$ cat config.mk
export PLATFORM = asap7
export DESIGN_NAME = output_requantizer_flat
export DESIGN_NICKNAME = d
export VERILOG_FILES = /design/src/rtl/output_requantizer_pkg.sv /design/src/rtl/output_requantizer_if.sv /design/src/rtl/output_requantizer_sample_fifo.sv /design/src/rtl/output_requantizer.sv /design/src/flat_wrapper.sv
export SDC_FILE = /design/constraint.sdc
export NUM_CORES = 1
export LEC_CHECK = 0
export BUFFER_PORTS_ARGS = -buffer_cell BUFx3_ASAP7_75t_R
export CAP_MARGIN = 10
export CORE_MARGIN = 1
export CORE_UTILIZATION = 35
export CORNER = TC
export CTS_BUF_LIST = BUFx8_ASAP7_75t_R
export CTS_CLUSTER_SIZE = 20
export DETAILED_ROUTE_END_ITERATION = 10
export HOLD_SLACK_MARGIN = 5.0
export PLACE_DENSITY_LB_ADDON = 0.08
export SYNTH_ARGS = -nofsm -noshare
export SYNTH_HDL_FRONTEND = slang
export SYNTH_SLANG_ARGS = --single-unit
$ cat constraint.sdc
# times in ps, capacitances in fF
create_clock -name clk -period 255 [get_ports clk]
set_input_delay 38.25 -clock clk [delete_from_list [all_inputs] [get_ports clk]]
set_output_delay 38.25 -clock clk [all_outputs]
set_load 1 [all_outputs]
$ cat src/rtl/output_requantizer_pkg.sv
// -----------------------------------------------------------------------------
// output_requantizer_pkg
//   Shared definitions for the output requantizer slice: default widths, FSM
//   state encodings, saturation limits and the requantize function used on the
//   capture path.
//
//   Build option: OUTPUT_REQUANTIZER_ROUND_EN
//     defined   -> round-half-up (add 2^(SHIFT-1) before the arithmetic shift)
//     undefined -> truncation (floor), no adder in the path
// -----------------------------------------------------------------------------
package output_requantizer_pkg;

    localparam int unsigned DWIDTH_DEF  = 16;
    localparam int unsigned DDWIDTH_DEF = 2 * DWIDTH_DEF;
    localparam int unsigned SHIFT_DEF   = 15;

    // Requantize arithmetic is done at a fixed wide width so one function
    // serves any legal parameter set; constant arguments let synthesis trim
    // the unused upper bits, which are pure sign copies.
    localparam int unsigned CALC_W = 64;
    localparam logic signed [CALC_W-1:0] ONE = 1;

    typedef enum logic {
        I_IDLE,
        I_ACK
    } in_state_e;

    typedef enum logic [1:0] {
        O_IDLE,
        O_REQ,
        O_WAIT
    } out_state_e;

    typedef struct packed {
        logic                     sat;
        logic signed [CALC_W-1:0] value;
    } rq_result_t;

    // Saturation limits of a signed dwidth-bit result: 2^(w-1)-1 and -2^(w-1).
    function automatic logic signed [CALC_W-1:0] sat_max(input int unsigned dwidth);
        return (ONE <<< (dwidth - 1)) - ONE;
    endfunction

    function automatic logic signed [CALC_W-1:0] sat_min(input int unsigned dwidth);
        return -(ONE <<< (dwidth - 1));
    endfunction

    // x must already be sign-extended to CALC_W bits.
    function automatic rq_result_t requantize(input logic signed [CALC_W-1:0] x,
                                              input int unsigned              shift,
                                              input int unsigned              dwidth);
        rq_result_t               res;
        logic signed [CALC_W-1:0] r;
`ifdef OUTPUT_REQUANTIZER_ROUND_EN
        logic signed [CALC_W-1:0] half;
        half = ONE <<< (shift - 1);
        r    = (x + half) >>> shift;
`else
        r    = x >>> shift;
`endif
        if (r > sat_max(dwidth)) begin
            res.sat   = 1'b1;
            res.value = sat_max(dwidth);
        end else if (r < sat_min(dwidth)) begin
            res.sat   = 1'b1;
            res.value = sat_min(dwidth);
        end else begin
            res.sat   = 1'b0;
            res.value = r;
        end
        return res;
    endfunction

endpackage

$ cat src/rtl/output_requantizer_if.sv
// -----------------------------------------------------------------------------
// output_requantizer_if
//   Both 4-phase req/ack handshakes of the requantizer plus its status outputs.
//   Vectors are declared [0:N-1] so bit 0 is the MSB.
//
//   master : the environment (filter producer + sink)
//   slave  : output_requantizer
//     req_in/data_in  -> sample from the filter, data stable while req_in high
//     ack_in          <- sample accepted
//     req_out         <- data_out/sat_flag valid for the sink
//     ack_out         -> sink has taken data_out
//     level           <- FIFO occupancy 0..DEPTH
// -----------------------------------------------------------------------------
interface output_requantizer_if
    import output_requantizer_pkg::*;
#(
    parameter int unsigned DWIDTH  = DWIDTH_DEF,
    parameter int unsigned DDWIDTH = 2 * DWIDTH,
    parameter int unsigned AWIDTH  = 2
);
    logic               req_in;
    logic               ack_in;
    logic [0:DDWIDTH-1] data_in;
    logic               req_out;
    logic               ack_out;
    logic [0:DWIDTH-1]  data_out;
    logic               sat_flag;
    logic [AWIDTH:0]    level;

    modport master (
        output req_in, data_in, ack_out,
        input  ack_in, req_out, data_out, sat_flag, level
    );

    modport slave (
        input  req_in, data_in, ack_out,
        output ack_in, req_out, data_out, sat_flag, level
    );
endinterface

$ cat src/rtl/output_requantizer_sample_fifo.sv
// -----------------------------------------------------------------------------
// sample_fifo
//   Synchronous FIFO, DEPTH entries of WIDTH bits (DEPTH a power of two).
//   rdata shows the head entry combinationally; pop advances past it.
//   Simultaneous push and pop leave level unchanged. full/empty are derived
//   from level. Callers never push when full nor pop when empty.
//
//   clk, rst (sync, active-high)
//   push, wdata   -> write at tail
//   pop, rdata    -> head entry / advance head
//   full, empty, level
// -----------------------------------------------------------------------------
module sample_fifo #(
    parameter int unsigned WIDTH  = 17,
    parameter int unsigned DEPTH  = 4,
    parameter int unsigned AWIDTH = 2
) (
    input  logic              clk,
    input  logic              rst,
    input  logic              push,
    input  logic [WIDTH-1:0]  wdata,
    input  logic              pop,
    output logic [WIDTH-1:0]  rdata,
    output logic              full,
    output logic              empty,
    output logic [AWIDTH:0]   level
);
    logic [WIDTH-1:0]  mem_q [DEPTH];
    logic [AWIDTH-1:0] wr_ptr_q, wr_ptr_d;
    logic [AWIDTH-1:0] rd_ptr_q, rd_ptr_d;
    logic [AWIDTH:0]   level_q, level_d;

    always_comb begin
        wr_ptr_d = wr_ptr_q;
        rd_ptr_d = rd_ptr_q;
        level_d  = level_q;
        // Pointers are AWIDTH bits wide, so the increment wraps modulo DEPTH.
        if (push) wr_ptr_d = wr_ptr_q + AWIDTH'(1);
        if (pop)  rd_ptr_d = rd_ptr_q + AWIDTH'(1);
        case ({push, pop})
            2'b10:   level_d = level_q + (AWIDTH+1)'(1);
            2'b01:   level_d = level_q - (AWIDTH+1)'(1);
            default: level_d = level_q;
        endcase
    end

    always_ff @(posedge clk) begin
        if (rst) begin
            wr_ptr_q <= '0;
            rd_ptr_q <= '0;
            level_q  <= '0;
        end else begin
            wr_ptr_q <= wr_ptr_d;
            rd_ptr_q <= rd_ptr_d;
            level_q  <= level_d;
        end
    end

    // NOTE: storage is deliberately not reset; level==0 already marks every
    // entry invalid, and leaving it out keeps the array as plain RAM.
    always_ff @(posedge clk) begin
        if (push) mem_q[wr_ptr_q] <= wdata;
    end

    assign rdata = mem_q[rd_ptr_q];
    assign level = level_q;
    assign full  = (level_q == (AWIDTH+1)'(DEPTH));
    assign empty = (level_q == '0);

endmodule

$ cat src/rtl/output_requantizer.sv
// -----------------------------------------------------------------------------
// output_requantizer
//   Accepts DDWIDTH-bit accumulator samples from the FIR stage over a 4-phase
//   req/ack handshake, shifts right by SHIFT, saturates to DWIDTH bits, buffers
//   the result (plus its saturation bit) in a DEPTH-entry FIFO and offers it to
//   the sink over a second 4-phase handshake.
//
//   Ports: clk, rst (sync, active-high), bus (output_requantizer_if.slave:
//   req_in/ack_in/data_in, req_out/ack_out/data_out/sat_flag, level).
//
//   Build option: OUTPUT_REQUANTIZER_ROUND_EN selects round-half-up instead of
//   truncation; saturation, ports and timing are the same in both builds.
// -----------------------------------------------------------------------------
module output_requantizer
    import output_requantizer_pkg::*;
#(
    parameter int unsigned DWIDTH  = DWIDTH_DEF,
    parameter int unsigned DDWIDTH = 2 * DWIDTH,
    parameter int unsigned SHIFT   = SHIFT_DEF,
    parameter int unsigned DEPTH   = 4,
    parameter int unsigned AWIDTH  = 2
) (
    input  logic                 clk,
    input  logic                 rst,
    output_requantizer_if.slave  bus
);
    // ---------------- capture path ----------------
    logic signed [DDWIDTH-1:0] sample_in;
    logic signed [CALC_W-1:0]  sample_ext;
    rq_result_t                rq;
    logic [DWIDTH:0]           fifo_wdata;
    logic                      unused_rq_hi;

    // [0:N-1] and [N-1:0] vectors share numeric value; only the index names differ.
    assign sample_in  = bus.data_in;
    assign sample_ext = {{(CALC_W-DDWIDTH){sample_in[DDWIDTH-1]}}, sample_in};
    assign rq         = requantize(sample_ext, SHIFT, DWIDTH);
    assign fifo_wdata = {rq.sat, rq.value[DWIDTH-1:0]};
    // After clipping, the bits above DWIDTH only repeat the sign.
    assign unused_rq_hi = ^rq.value[CALC_W-1:DWIDTH];

    // ---------------- FIFO ----------------
    logic              push, pop;
    logic [DWIDTH:0]   fifo_rdata;
    logic              fifo_full, fifo_empty;
    logic [AWIDTH:0]   fifo_level;

    sample_fifo #(
        .WIDTH  (DWIDTH + 1),
        .DEPTH  (DEPTH),
        .AWIDTH (AWIDTH)
    ) u_fifo (
        .clk   (clk),
        .rst   (rst),
        .push  (push),
        .wdata (fifo_wdata),
        .pop   (pop),
        .rdata (fifo_rdata),
        .full  (fifo_full),
        .empty (fifo_empty),
        .level (fifo_level)
    );

    // ---------------- input FSM ----------------
    in_state_e in_state_q, in_state_d;
    logic      ack_in_q, ack_in_d;

    always_comb begin
        // NOTE: every output of this block gets a default first, so no path
        // leaves a signal unassigned and no latch is inferred.
        in_state_d = in_state_q;
        ack_in_d   = ack_in_q;
        push       = 1'b0;
        case (in_state_q)
            I_IDLE: begin
                // Full is judged on this cycle's level: a pop at the same
                // edge only frees the slot for the next cycle.
                if (bus.req_in && !fifo_full) begin
                    push       = 1'b1;
                    ack_in_d   = 1'b1;
                    in_state_d = I_ACK;
                end
            end
            I_ACK: begin
                if (!bus.req_in) begin
                    ack_in_d   = 1'b0;
                    in_state_d = I_IDLE;
                end
            end
            default: begin
                ack_in_d   = 1'b0;
                in_state_d = I_IDLE;
            end
        endcase
    end

    // ---------------- output FSM ----------------
    out_state_e        out_state_q, out_state_d;
    logic              req_out_q, req_out_d;
    logic [DWIDTH-1:0] data_out_q, data_out_d;
    logic              sat_q, sat_d;

    always_comb begin
        out_state_d = out_state_q;
        req_out_d   = req_out_q;
        data_out_d  = data_out_q;
        sat_d       = sat_q;
        pop         = 1'b0;
        case (out_state_q)
            O_IDLE: begin
                if (!fifo_empty) begin
                    pop                 = 1'b1;
                    {sat_d, data_out_d} = fifo_rdata;
                    req_out_d           = 1'b1;
                    out_state_d         = O_REQ;
                end
            end
            O_REQ: begin
                if (bus.ack_out) begin
                    req_out_d   = 1'b0;
                    out_state_d = O_WAIT;
                end
            end
            O_WAIT: begin
                if (!bus.ack_out) out_state_d = O_IDLE;
            end
            default: begin
                req_out_d   = 1'b0;
                out_state_d = O_IDLE;
            end
        endcase
    end

    // ---------------- state registers ----------------
    // NOTE: sequential state uses non-blocking assignments so every flop
    // samples its _d value from before the edge, independent of statement order.
    always_ff @(posedge clk) begin
        if (rst) begin
            in_state_q  <= I_IDLE;
            ack_in_q    <= 1'b0;
            out_state_q <= O_IDLE;
            req_out_q   <= 1'b0;
            data_out_q  <= '0;
            sat_q       <= 1'b0;
        end else begin
            in_state_q  <= in_state_d;
            ack_in_q    <= ack_in_d;
            out_state_q <= out_state_d;
            req_out_q   <= req_out_d;
            data_out_q  <= data_out_d;
            sat_q       <= sat_d;
        end
    end

    assign bus.ack_in   = ack_in_q;
    assign bus.req_out  = req_out_q;
    assign bus.data_out = data_out_q;
    assign bus.sat_flag = sat_q;
    assign bus.level    = fifo_level;

endmodule
$ cat src/flat_wrapper.sv
// flat-port wrapper written by rule: the top's interface ports become plain ports
module output_requantizer_flat import output_requantizer_pkg::*;
#(
    parameter int unsigned DWIDTH  = DWIDTH_DEF,
    parameter int unsigned DDWIDTH = 2 * DWIDTH,
    parameter int unsigned SHIFT   = SHIFT_DEF,
    parameter int unsigned DEPTH   = 4,
    parameter int unsigned AWIDTH  = 2
)
  (clk, rst, bus_req_in, bus_data_in, bus_ack_out, bus_ack_in, bus_req_out, bus_data_out, bus_sat_flag, bus_level);
  output_requantizer_if #(.DWIDTH(DWIDTH), .DDWIDTH(DDWIDTH), .AWIDTH(AWIDTH)) bus_i ();
  input  logic clk;
  input  logic rst;
  input wire logic [$bits(bus_i.req_in)-1:0] bus_req_in;
  input wire logic [$bits(bus_i.data_in)-1:0] bus_data_in;
  input wire logic [$bits(bus_i.ack_out)-1:0] bus_ack_out;
  output wire logic [$bits(bus_i.ack_in)-1:0] bus_ack_in;
  output wire logic [$bits(bus_i.req_out)-1:0] bus_req_out;
  output wire logic [$bits(bus_i.data_out)-1:0] bus_data_out;
  output wire logic [$bits(bus_i.sat_flag)-1:0] bus_sat_flag;
  output wire logic [$bits(bus_i.level)-1:0] bus_level;
  assign bus_i.req_in = bus_req_in;
  assign bus_i.data_in = bus_data_in;
  assign bus_i.ack_out = bus_ack_out;
  assign bus_ack_in = bus_i.ack_in;
  assign bus_req_out = bus_i.req_out;
  assign bus_data_out = bus_i.data_out;
  assign bus_sat_flag = bus_i.sat_flag;
  assign bus_level = bus_i.level;
  output_requantizer #(.DWIDTH(DWIDTH), .DDWIDTH(DDWIDTH), .SHIFT(SHIFT), .DEPTH(DEPTH), .AWIDTH(AWIDTH)) u_core (.clk(clk), .rst(rst), .bus(bus_i));
endmodule
==> results of run 1 <==
## where the power goes
part	internal, uW	switching [uW]	total (uW)	leakage [uW]
Clock	129	158	287	0.00258
Sequential	647	72.6	720	0.0221
Combinational	255	194	449	0.0396
Total	1030	425	1460	0.0642
## cells by family (layout without fill, tap and decap cells)
group                      after synthesis  count (layout)  synth area share [%]
AOI/OAI and AO/OA                      137             137                  20.7
xor gates and xnor gates                 3               3                 0.714
adders and majority gates               15              15                  2.92
buffers and inverters                  118             162                  11.2
DFF                                     97              97                  42.0
and+or+nand+nor                        168             168                  22.4
## cell type report
type,count,area (um^2)
multi-input combinational,323,31.5
fill,997,116
inverter,79,3.46
clock buffer,9,1.57
timing repair buffer,67,6.36
sequential,97,28.3
tap,102,2.97
clock inverter,7,0.452
## worst paths after layout
kind | end | start | cells past startpoint | slack [ps]
worst min-delay path | u_core.u_fifo.mem_q[0][15] | bus_data_in[31] | 2 | 8
worst max-delay path | u_core.bus.data_out[12] | u_core.u_fifo.level[1] | 5 | 15
worst min register to register | u_core.u_fifo.mem_q[1][16] | u_core.u_fifo.mem_q[1][16] | 1 | 54
worst max register to register | u_core.bus.data_out[12] | u_core.u_fifo.level[1] | 5 | 15
## metal layers
metal,global-route usage (%),part of all wire [%],vias to the layer above
M1,-,-,1837
M2,16.8,48,2310
M3,11.8,43,160
M4,1.81,6.7,23
M5,1.74,2.2,0
M6,0,0,0
M7,0,0,-
## cells in the final DEF (no fill, tap or decap), drive strengths merged
master   n
DFFHQN  97
MAJ     15
BUF     76
OR2      2
NAND2   61
INV     86
AOI211   1
OA211   40
OR3     23
OA21    24
XOR2     1
AO21    64
OR5      1
XNOR2    2
AND2     5
NOR2    35
OAI21    1
AOI21    7
AND3    41
## metrics by stage
stage / power (uW) / std cells / utilization (%)
global placement: 1180 / 666 / 38.1
detailed placement: 1190 / 666 / 38.1
global route: 1510 / 684 / 39.2
CTS: 1470 / 684 / 39.2
floorplan: 1130 / 538 / -
finish: 1460 / 684 / 39.2
## what timing repair did
action,CTS,global route
resized for setup,0,0
endpoints found under the hold margin,6,0
hold buffers,2,0
## worst register-to-register path, stage delays in order, from the launching register on
cell and delay [ps]:
DFFHQNx1 75, AND3x1 39, OR2x2 28, BUFx3 36, OR3x1 27, AND3x1 24
## cells in the mapped netlist (all sizes together)
master and n:
MAJ 15, XNOR2 2, AO21 64, NAND2 61, INV 79, OR5 1
OA21 24, DFFHQN 97, OR2 2, OAI21 1, AOI21 7, AND2 5
BUF 39, AOI211 1, AND3 41, OR3 23, OA211 40, XOR2 1
NOR2 35
## state kept, by name, indices dropped and copies added, names as in the netlist
register,count
u_core.u_fifo.wr_ptr_q,2
u_core.in_state_q,1
u_core.u_fifo.rd_ptr_q,2
u_core.out_state_q,2
u_core.bus.req_out,1
u_core.bus.sat_flag,1
u_core.bus.data_out,16
u_core.u_fifo.mem_q,68
u_core.bus.ack_in,1
u_core.u_fifo.level,3
==> reports/metrics.yaml, run 1 <==
die:
  start_util_pct: 35.4
  design.die.area_um2: 252
  die_h_um: 15.9
  row_count: 51
  ioPinCount: 58
  die_w_um: 15.9
  core_um2: 190
grt:
  grt-ovfl-total: 0
  grt_max_degree: 42
  track_usage_pct: 6.55
  grt_pass1_vias: 4049
  grt_pass1_wl_mm: 2.06
yosys:
  synth_top_area_share_pct: 42.0
  synth-seq-cells: 97
  yosys.area.top_type: "DFFHQNx1"
  synth_nets: 574
  synth.distinct_cells: 28
  ys_top_cells_by_area: "DFFHQNx1, NAND2x1, AO21x1, OA211x2, INVx1"
  syn_inst: 538
  post_synth.cell_area_avg_um2: 0.125
  ys_warn_count: 1
  seq_area_frac_synth_pct: 42.0
  netlist_area_um2: 67.3
placement:
  port_buffers: 42
  gp_congestion: 0.515
  placed_cell_area_um2: 72.4
  dp.final_hpwl_um: 888
  post-place-ws_ps: 12.5
sta:
  timing.final.crit_share_pct: 94.3
  fin_crit_ps: 240
  worstMarginPinSlew_ps: 113
  slew_headroom_pct: 64.8
  whs_ps: 8.28
  drv_slew: 0
  setup_violations: 0
  max_freq_ghz: 4.16
  finClkSkew_ps: 3.60
  finalHoldViolations: 0
  fin_ws_ps: 14.7
  setup_tns_ps: 0
  rsz0062_at_grt: "no"
clocking:
  cts_tree: "done"
  postCtsSetupBuffers: 0
  clk_pin_slew_ps: 20
  cts-root-buf: "BUFx8"
  clock-sinks: 97
  insertion_delay_ps: 56
  cts_buffers: 9
  cts-htree-levels: 3
  clk_path_buf_depth: 2
route:
  drcViolationCount: 0
  wl_m3_um: 557
  routedWlPerCell_um: 1.90
  num_vias: 4330
  first_iter_violations: 99
  m2Wirelength_um: 627
  dr.pass1.iters: 4
  antenna_left: 0
  vias_per_cell: 6.33
  routed_wl_mm: 1.30
  dr_wl_m4_um: 87
finish:
  area_delta_synth_final_pct: 10.8
  stdcell_area_um2: 74.6
  drive_gt1_share_pct: 33.2
  n_antenna_cell: 0
  nets: 613
status:
  status: "complete, no violations"
setup_path:
  cpMostUsedCell: "AND3x1"
  slowest_delay_ps: 75
  endpoint_kind: "register"
  worst_path_max_delay_cell: "DFFHQNx1"
  start_kind: "register"
  crit_arrival_ps: 283
  cp_max_fo: 14
  cp_top_family: "simple AND/OR/NAND/NOR gates"
  cp_cell_sequence: "AND3x1 > OR2x2 > BUFx3 > OR3x1 > AND3x1"
  required_ps: 298
  crit_type: "reg2reg"
  crit_buf_inv: 1
job:
  max-cap-violations: 0
pwr:
  power.density_nw_per_um2: 19500
  leakagePower_uw: 0.0642
  ir_worst_vdd_uv: 3850
min_path:
  hold_class: "in2reg"
No activity file was read; power rests on OpenSTA's default activity.
==> run 2: changes to the inputs <==
Settings changed: PLACE_DENSITY set to 0.54, PLACE_DENSITY_LB_ADDON 0.08 to not set.
==> run 2 against run 1 <==
  * Worst hold slack better by 1.6 ps
  * Clock-buffer cell count is 2 higher
  * Non-clock buffer count is 3 higher
  * Clock skew is 0.14 ps higher
  * Sequential power hardly changed
  * Clock power is 8.4% higher
  * Flip-flop and latch count stayed put
  * Sequential share of layout area is 0.29 points lower
  * Fmax is 0.25% lower
  * Wire length is 1.4% lower
  * Critical path type unchanged
==> reports/metrics.yaml, run 2 (same netlist as run 1, synthesis figures left out) <==
setup_path:
  start_kind: "register"  # unchanged
  worst_path_max_delay_cell: "DFFHQNx1"  # unchanged
  slowest_delay_ps: 76  # was 75 ps
  cp_cell_sequence: "AND3x1 > OR2x2 > BUFx6f > OR3x1 > AND3x2"  # was AND3x1 > OR2x2 > BUFx3 > OR3x1 > AND3x1
  crit_type: "reg2reg"  # unchanged
  crit_arrival_ps: 283  # about the same
  endpoint_kind: "register"  # unchanged
  cp_max_fo: 8  # was 14
  required_ps: 297  # was 298 ps
  crit_buf_inv: 1  # unchanged
  cp_top_family: "simple AND/OR/NAND/NOR gates"  # unchanged
grt:
  grt_use_m3_pct: 11.6  # was 11.8%
  grt_max_degree: 35  # was 42
  grt-busiest-layer: "M2"  # unchanged
  track_usage_pct: 6.45  # was 6.55%
  grt_util_m4_pct: 1.85  # was 1.81%
  grt-ovfl-total: 0  # unchanged
  grt_util_m2_pct: 16.3  # was 16.8%
  grt_pass1_wl_mm: 2.04  # was 2.06 mm
  grt_pass1_vias: 4094  # was 4049
route:
  first_iter_violations: 73  # was 99
  vias_per_cell: 6.31  # was 6.33
  antenna_left: 0  # unchanged
  routed_wl_mm: 1.28  # was 1.30 mm
  num_vias: 4338  # was 4330
  drcViolationCount: 0  # unchanged
  dr.pass1.iters: 4  # unchanged
  routedWlPerCell_um: 1.87  # was 1.90 um
die:
  core_um2: 190  # unchanged
  ioPinCount: 58  # unchanged
  die_h_um: 15.9  # unchanged
  start_util_pct: 35.4  # unchanged
  design.die.area_um2: 252  # unchanged
  die_w_um: 15.9  # unchanged
  row_count: 51  # unchanged
placement:
  gp_congestion: 0.522  # was 0.515
  port_buffers: 42  # unchanged
  dp.final_hpwl_um: 881  # was 888 um
  post-place-ws_ps: 12.6  # was 12.5 ps
  placed_cell_area_um2: 72.8  # was 72.4 um^2
sta:
  setup_tns_ps: 0  # unchanged
  fin_ws_ps: 14.1  # was 14.7 ps
  timing.final.crit_share_pct: 94.5  # was 94.3%
  worstMarginPinSlew_ps: 82.5  # was 113 ps
  slew_headroom_pct: 74.2  # was 64.8%
  setup_violations: 0  # unchanged
  drv_slew: 0  # unchanged
  max_freq_ghz: 4.15  # was 4.16 GHz
  fin_crit_ps: 241  # was 240 ps
  finalHoldViolations: 0  # unchanged
  finClkSkew_ps: 3.74  # was 3.60 ps
  rsz0062_at_grt: "no"  # unchanged
  whs_ps: 9.92  # was 8.28 ps
pwr:
  leakagePower_uw: 0.0652  # was 0.0642 uW
  power.density_nw_per_um2: 19800  # was 19500 nW/um^2
  ir_worst_vdd_uv: 4320  # was 3850 uV
clocking:
  clk_pin_slew_ps: 19  # was 20 ps
  cts_tree: "done"  # unchanged
  postCtsHoldBufs: 2  # unchanged
  cts-htree-levels: 3  # unchanged
  postCtsSetupBuffers: 0  # unchanged
  cts-root-buf: "BUFx8"  # unchanged
  clk_path_buf_depth: 2  # unchanged
  insertion_delay_ps: 55  # was 56 ps
  cts_buffers: 9  # unchanged
  clock-sinks: 97  # unchanged
  ctsResizeCount: 0  # unchanged
finish:
  layout_common_cells: "DFFHQNx1, INVx1, BUFx3, NAND2x1, AO21x1"  # was DFFHQNx1, INVx1, NAND2x1, BUFx3, AO21x1
  drive_gt1_share_pct: 33.5  # was 33.2%
  n_antenna_cell: 0  # unchanged
  regMostFlops: "u_core.u_fifo.mem_q"  # unchanged
  nets: 616  # was 613
  stdcell_area_um2: 75.2  # was 74.6 um^2
  fillCellCount: 946  # was 997
  largest_reg_flops: 68  # unchanged
  final_common_cell: "DFFHQNx1"  # unchanged
  area_delta_synth_final_pct: 11.6  # was 10.8%
status:
  status: "complete, no violations"  # unchanged
min_path:
  hold_class: "in2reg"  # unchanged
job:
  max-cap-violations: 0  # unchanged
[run 2: changes by cell type in the layout (fill, tap and decap cells not counted)]
cell	delta
INVx3	-2
BUFx6f	+1
BUFx8	+2
INVx5	+2
BUFx3	+2
INVx2	-1
INVx4	-1
[run 2: worst paths after layout]
path	start	endpoint	slack, ps	cells after the start
max	u_core.u_fifo.level[1]	u_core.bus.data_out[2]	14	5
min	bus_data_in[31]	u_core.u_fifo.mem_q[0][15]	10	2
max reg2reg	u_core.u_fifo.level[1]	u_core.bus.data_out[2]	14	5
min reg2reg	u_core.u_fifo.mem_q[1][16]	u_core.u_fifo.mem_q[1][16]	53	1
[run 2: worst register-to-register path, stage by stage (launching register included)]
cell      delay (ps)
DFFHQNx1          76
AND3x1            36
OR2x2             38
BUFx6f            30
OR3x1             21
AND3x2            28
[run 2: routing by layer]
layer | wire, um | part of all wire (%)
M7 | 0 | 0
M6 | 0 | 0
M5 | 29 | 2.3
M4 | 105 | 8.2
M3 | 560 | 44
M2 | 587 | 46
[run 2: where the power goes]
group,switching [uW],internal [uW]
combinational,194,260
clock,157,154
sequential,74.1,647
total,425,1060
[run 2: layout make-up]
type | count | area [um^2] | share of cell area, %
clock buffers | 11 | 1.92 | 2.56
multi-input cells | 323 | 31.5 | 41.9
inverters | 79 | 3.46 | 4.60
flip-flops and latches | 97 | 28.3 | 37.6
clock inverters | 5 | 0.365 | 0.485
repair buffers | 70 | 6.68 | 8.88
well taps | 102 | 2.97 | 3.96
[run 2: metrics by stage]
stage / util [%] / power, uW / instances
after floorplan: - / 1130 / 538
after global placement: 38.2 / 1190 / 669
after detailed placement: 38.2 / 1190 / 669
after CTS: 39.5 / 1500 / 687
after global routing: 39.5 / 1540 / 687
final: 39.5 / 1490 / 687
==> run 3: changes to the inputs <==
Clock period 255 ps to 285 ps, I/O delays scaled along.
==> run 3 against run 2 <==
  * Cell count fell by 1.0%
  * Wire length is 0.55% higher
  * Cell area shrank 0.85%
  * Sequential power fell by 10%
  * Register-to-register slack about the same
  * Die area stayed put
  * Via count up 1.3%
  * Sequential share of layout area rose by 0.32 points
  * Flip-flop and latch count is the same
==> reports/metrics.yaml, run 3 (same netlist as run 1, synthesis figures left out) <==
setup_path:
  crit_arrival_ps: 314  # was 283 ps
  start_kind: "register"  # unchanged
  cp_cell_sequence: "BUFx10 > NAND2x1 > OA211x2 > OR3x1 > AND3x2"  # was AND3x1 > OR2x2 > BUFx6f > OR3x1 > AND3x2
  endpoint_kind: "register"  # unchanged
  slowest_delay_ps: 60  # was 76 ps
  cp_max_fo: 70  # was 8
  crit_type: "reg2reg"  # unchanged
  required_ps: 328  # was 297 ps
  worst_path_max_delay_cell: "DFFHQNx2"  # was DFFHQNx1
sta:
  fin_crit_ps: 272  # was 241 ps
  setup_tns_ps: 0  # unchanged
  worstMarginPinSlew_ps: 159  # was 82.5 ps
  max_freq_ghz: 3.68  # was 4.15 GHz
  slew_headroom_pct: 50.3  # was 74.2%
  drv_slew: 0  # unchanged
  finClkSkew_ps: 3.59  # was 3.74 ps
  setup_violations: 0  # unchanged
  finalHoldViolations: 0  # unchanged
  fin_ws_ps: 13.2  # was 14.1 ps
  rsz0062_at_grt: "no"  # unchanged
  timing.final.crit_share_pct: 95.4  # was 94.5%
die:
  die_w_um: 15.9  # unchanged
  row_count: 51  # unchanged
  design.die.area_um2: 252  # unchanged
  die_h_um: 15.9  # unchanged
  ioPinCount: 58  # unchanged
  core_um2: 190  # unchanged
  start_util_pct: 35.4  # unchanged
route:
  drcViolationCount: 0  # unchanged
  dr.pass1.iters: 3  # was 4
  vias_per_cell: 6.46  # was 6.31
  first_iter_violations: 65  # was 73
  antenna_left: 0  # unchanged
  num_vias: 4393  # was 4338
  routedWlPerCell_um: 1.90  # was 1.87 um
  routed_wl_mm: 1.29  # was 1.28 mm
clocking:
  clk_pin_slew_ps: 18  # was 19 ps
  clk_path_buf_depth: 2  # unchanged
  cts_buffers: 9  # unchanged
  cts-root-buf: "BUFx8"  # unchanged
  cts_tree: "done"  # unchanged
  ctsResizeCount: 0  # unchanged
  clock-sinks: 97  # unchanged
  cts-htree-levels: 3  # unchanged
  insertion_delay_ps: 55  # about the same
pwr:
  power_uw: 1320  # was 1490 uW
  power.density_nw_per_um2: 17700  # was 19800 nW/um^2
  ir_worst_vdd_uv: 3940  # was 4320 uV
  leakagePower_uw: 0.0641  # was 0.0652 uW
finish:
  nets: 609  # was 616
  final_common_cell: "DFFHQNx1"  # unchanged
  n_antenna_cell: 0  # unchanged
  largest_reg_flops: 68  # unchanged
  stdcell_area_um2: 74.5  # was 75.2 um^2
  drive_gt1_share_pct: 32.4  # was 33.5%
  fin_util_pct: 39.2  # was 39.5%
  layout_common_cells: "DFFHQNx1, INVx1, NAND2x1, AO21x1, BUFx3"  # was DFFHQNx1, INVx1, BUFx3, NAND2x1, AO21x1
  regMostFlops: "u_core.u_fifo.mem_q"  # unchanged
  area_delta_synth_final_pct: 10.7  # was 11.6%
placement:
  gp_congestion: 0.528  # was 0.522
  dp.final_hpwl_um: 868  # was 881 um
  placed_cell_area_um2: 72.2  # was 72.8 um^2
  port_buffers: 42  # unchanged
  post-place-ws_ps: 23.4  # was 12.6 ps
status:
  status: "complete, no violations"  # unchanged
min_path:
  hold_class: "in2reg"  # unchanged
grt:
  grt_max_degree: 71  # was 35
  grt_pass1_wl_mm: 2.05  # was 2.04 mm
  track_usage_pct: 6.50  # was 6.45%
  grt_pass1_vias: 4064  # was 4094
  grt-ovfl-total: 0  # unchanged
job:
  max-cap-violations: 0  # unchanged
==> run 3: cell count changes in the layout (fill, tap and decap cells not counted) <==
cell | before | now
INVx1 | 80 | 82
BUFx3 | 59 | 51
INVx2 | 2 | 1
INVx4 | 0 | 1
INVx5 | 2 | 0
BUFx6f | 8 | 9
==> run 3: final timing paths <==
check	from	endpoint	slack [ps]	depth (start not counted)
max	u_core.u_fifo.rd_ptr_q[0]	u_core.bus.data_out[0]	13	5
min	bus_data_in[31]	u_core.u_fifo.mem_q[3][15]	14	2
max reg2reg	u_core.u_fifo.rd_ptr_q[0]	u_core.bus.data_out[0]	13	5
min reg2reg	u_core.u_fifo.mem_q[1][16]	u_core.u_fifo.mem_q[1][16]	55	1
==> run 3: metrics by stage <==
step	cells	hold WS, ps
floorplan	538	44.6
global placement	662	52.9
detailed placement	662	54.1
CTS	679	5.52
global route	680	11.7
finish	680	14.4
==> run 3: where the power goes <==
group / switching (uW) / total (uW) / internal [uW]
Sequential: 66.0 / 646 / 579
Combinational: 173 / 402 / 229
Clock: 135 / 270 / 135
Total: 374 / 1320 / 944
==> run 3: worst max-delay path, delay by kind of cell (launching register included) <==
| family | cells | cell delay [ps] |
|---|---|---|
| and+or+nand+nor | 3 | 86 |
| DFF | 1 | 60 |
| buffers and inverters | 1 | 34 |
| AOI/OAI and AO/OA | 1 | 32 |
==> run 3: area by class of cell <==
| class | instances | area, um^2 |
|---|---|---|
| Clock buffer | 11 | 1.92 |
| Clock inverter | 5 | 0.277 |
| Fill cell | 959 | 116 |
| Inverter | 79 | 3.46 |
| Multi-Input combinational cell | 323 | 31.5 |
| Sequential cell | 97 | 28.3 |
| Tap cell | 102 | 2.97 |
| Timing Repair Buffer | 63 | 6.12 |
==> run 3: repair_timing <==
item / 4_1_cts / 5_1_grt
endpoints found under the hold margin: 1 / 1
hold buffers: 1 / 1
setup buffers: 0 / 0
==> run 3: layer usage <==
| metal | track usage (%) | routed length, um | up-vias |
|---|---|---|---|
| M3 | 11.6 | 556 | 158 |
| M5 | 2.22 | 35 | 0 |
| M2 | 16.4 | 611 | 2377 |
| M6 | 0 | 0 | 0 |
| M4 | 1.68 | 87 | 29 |
| M1 | - | - | 1829 |
| M7 | 0 | 0 | - |
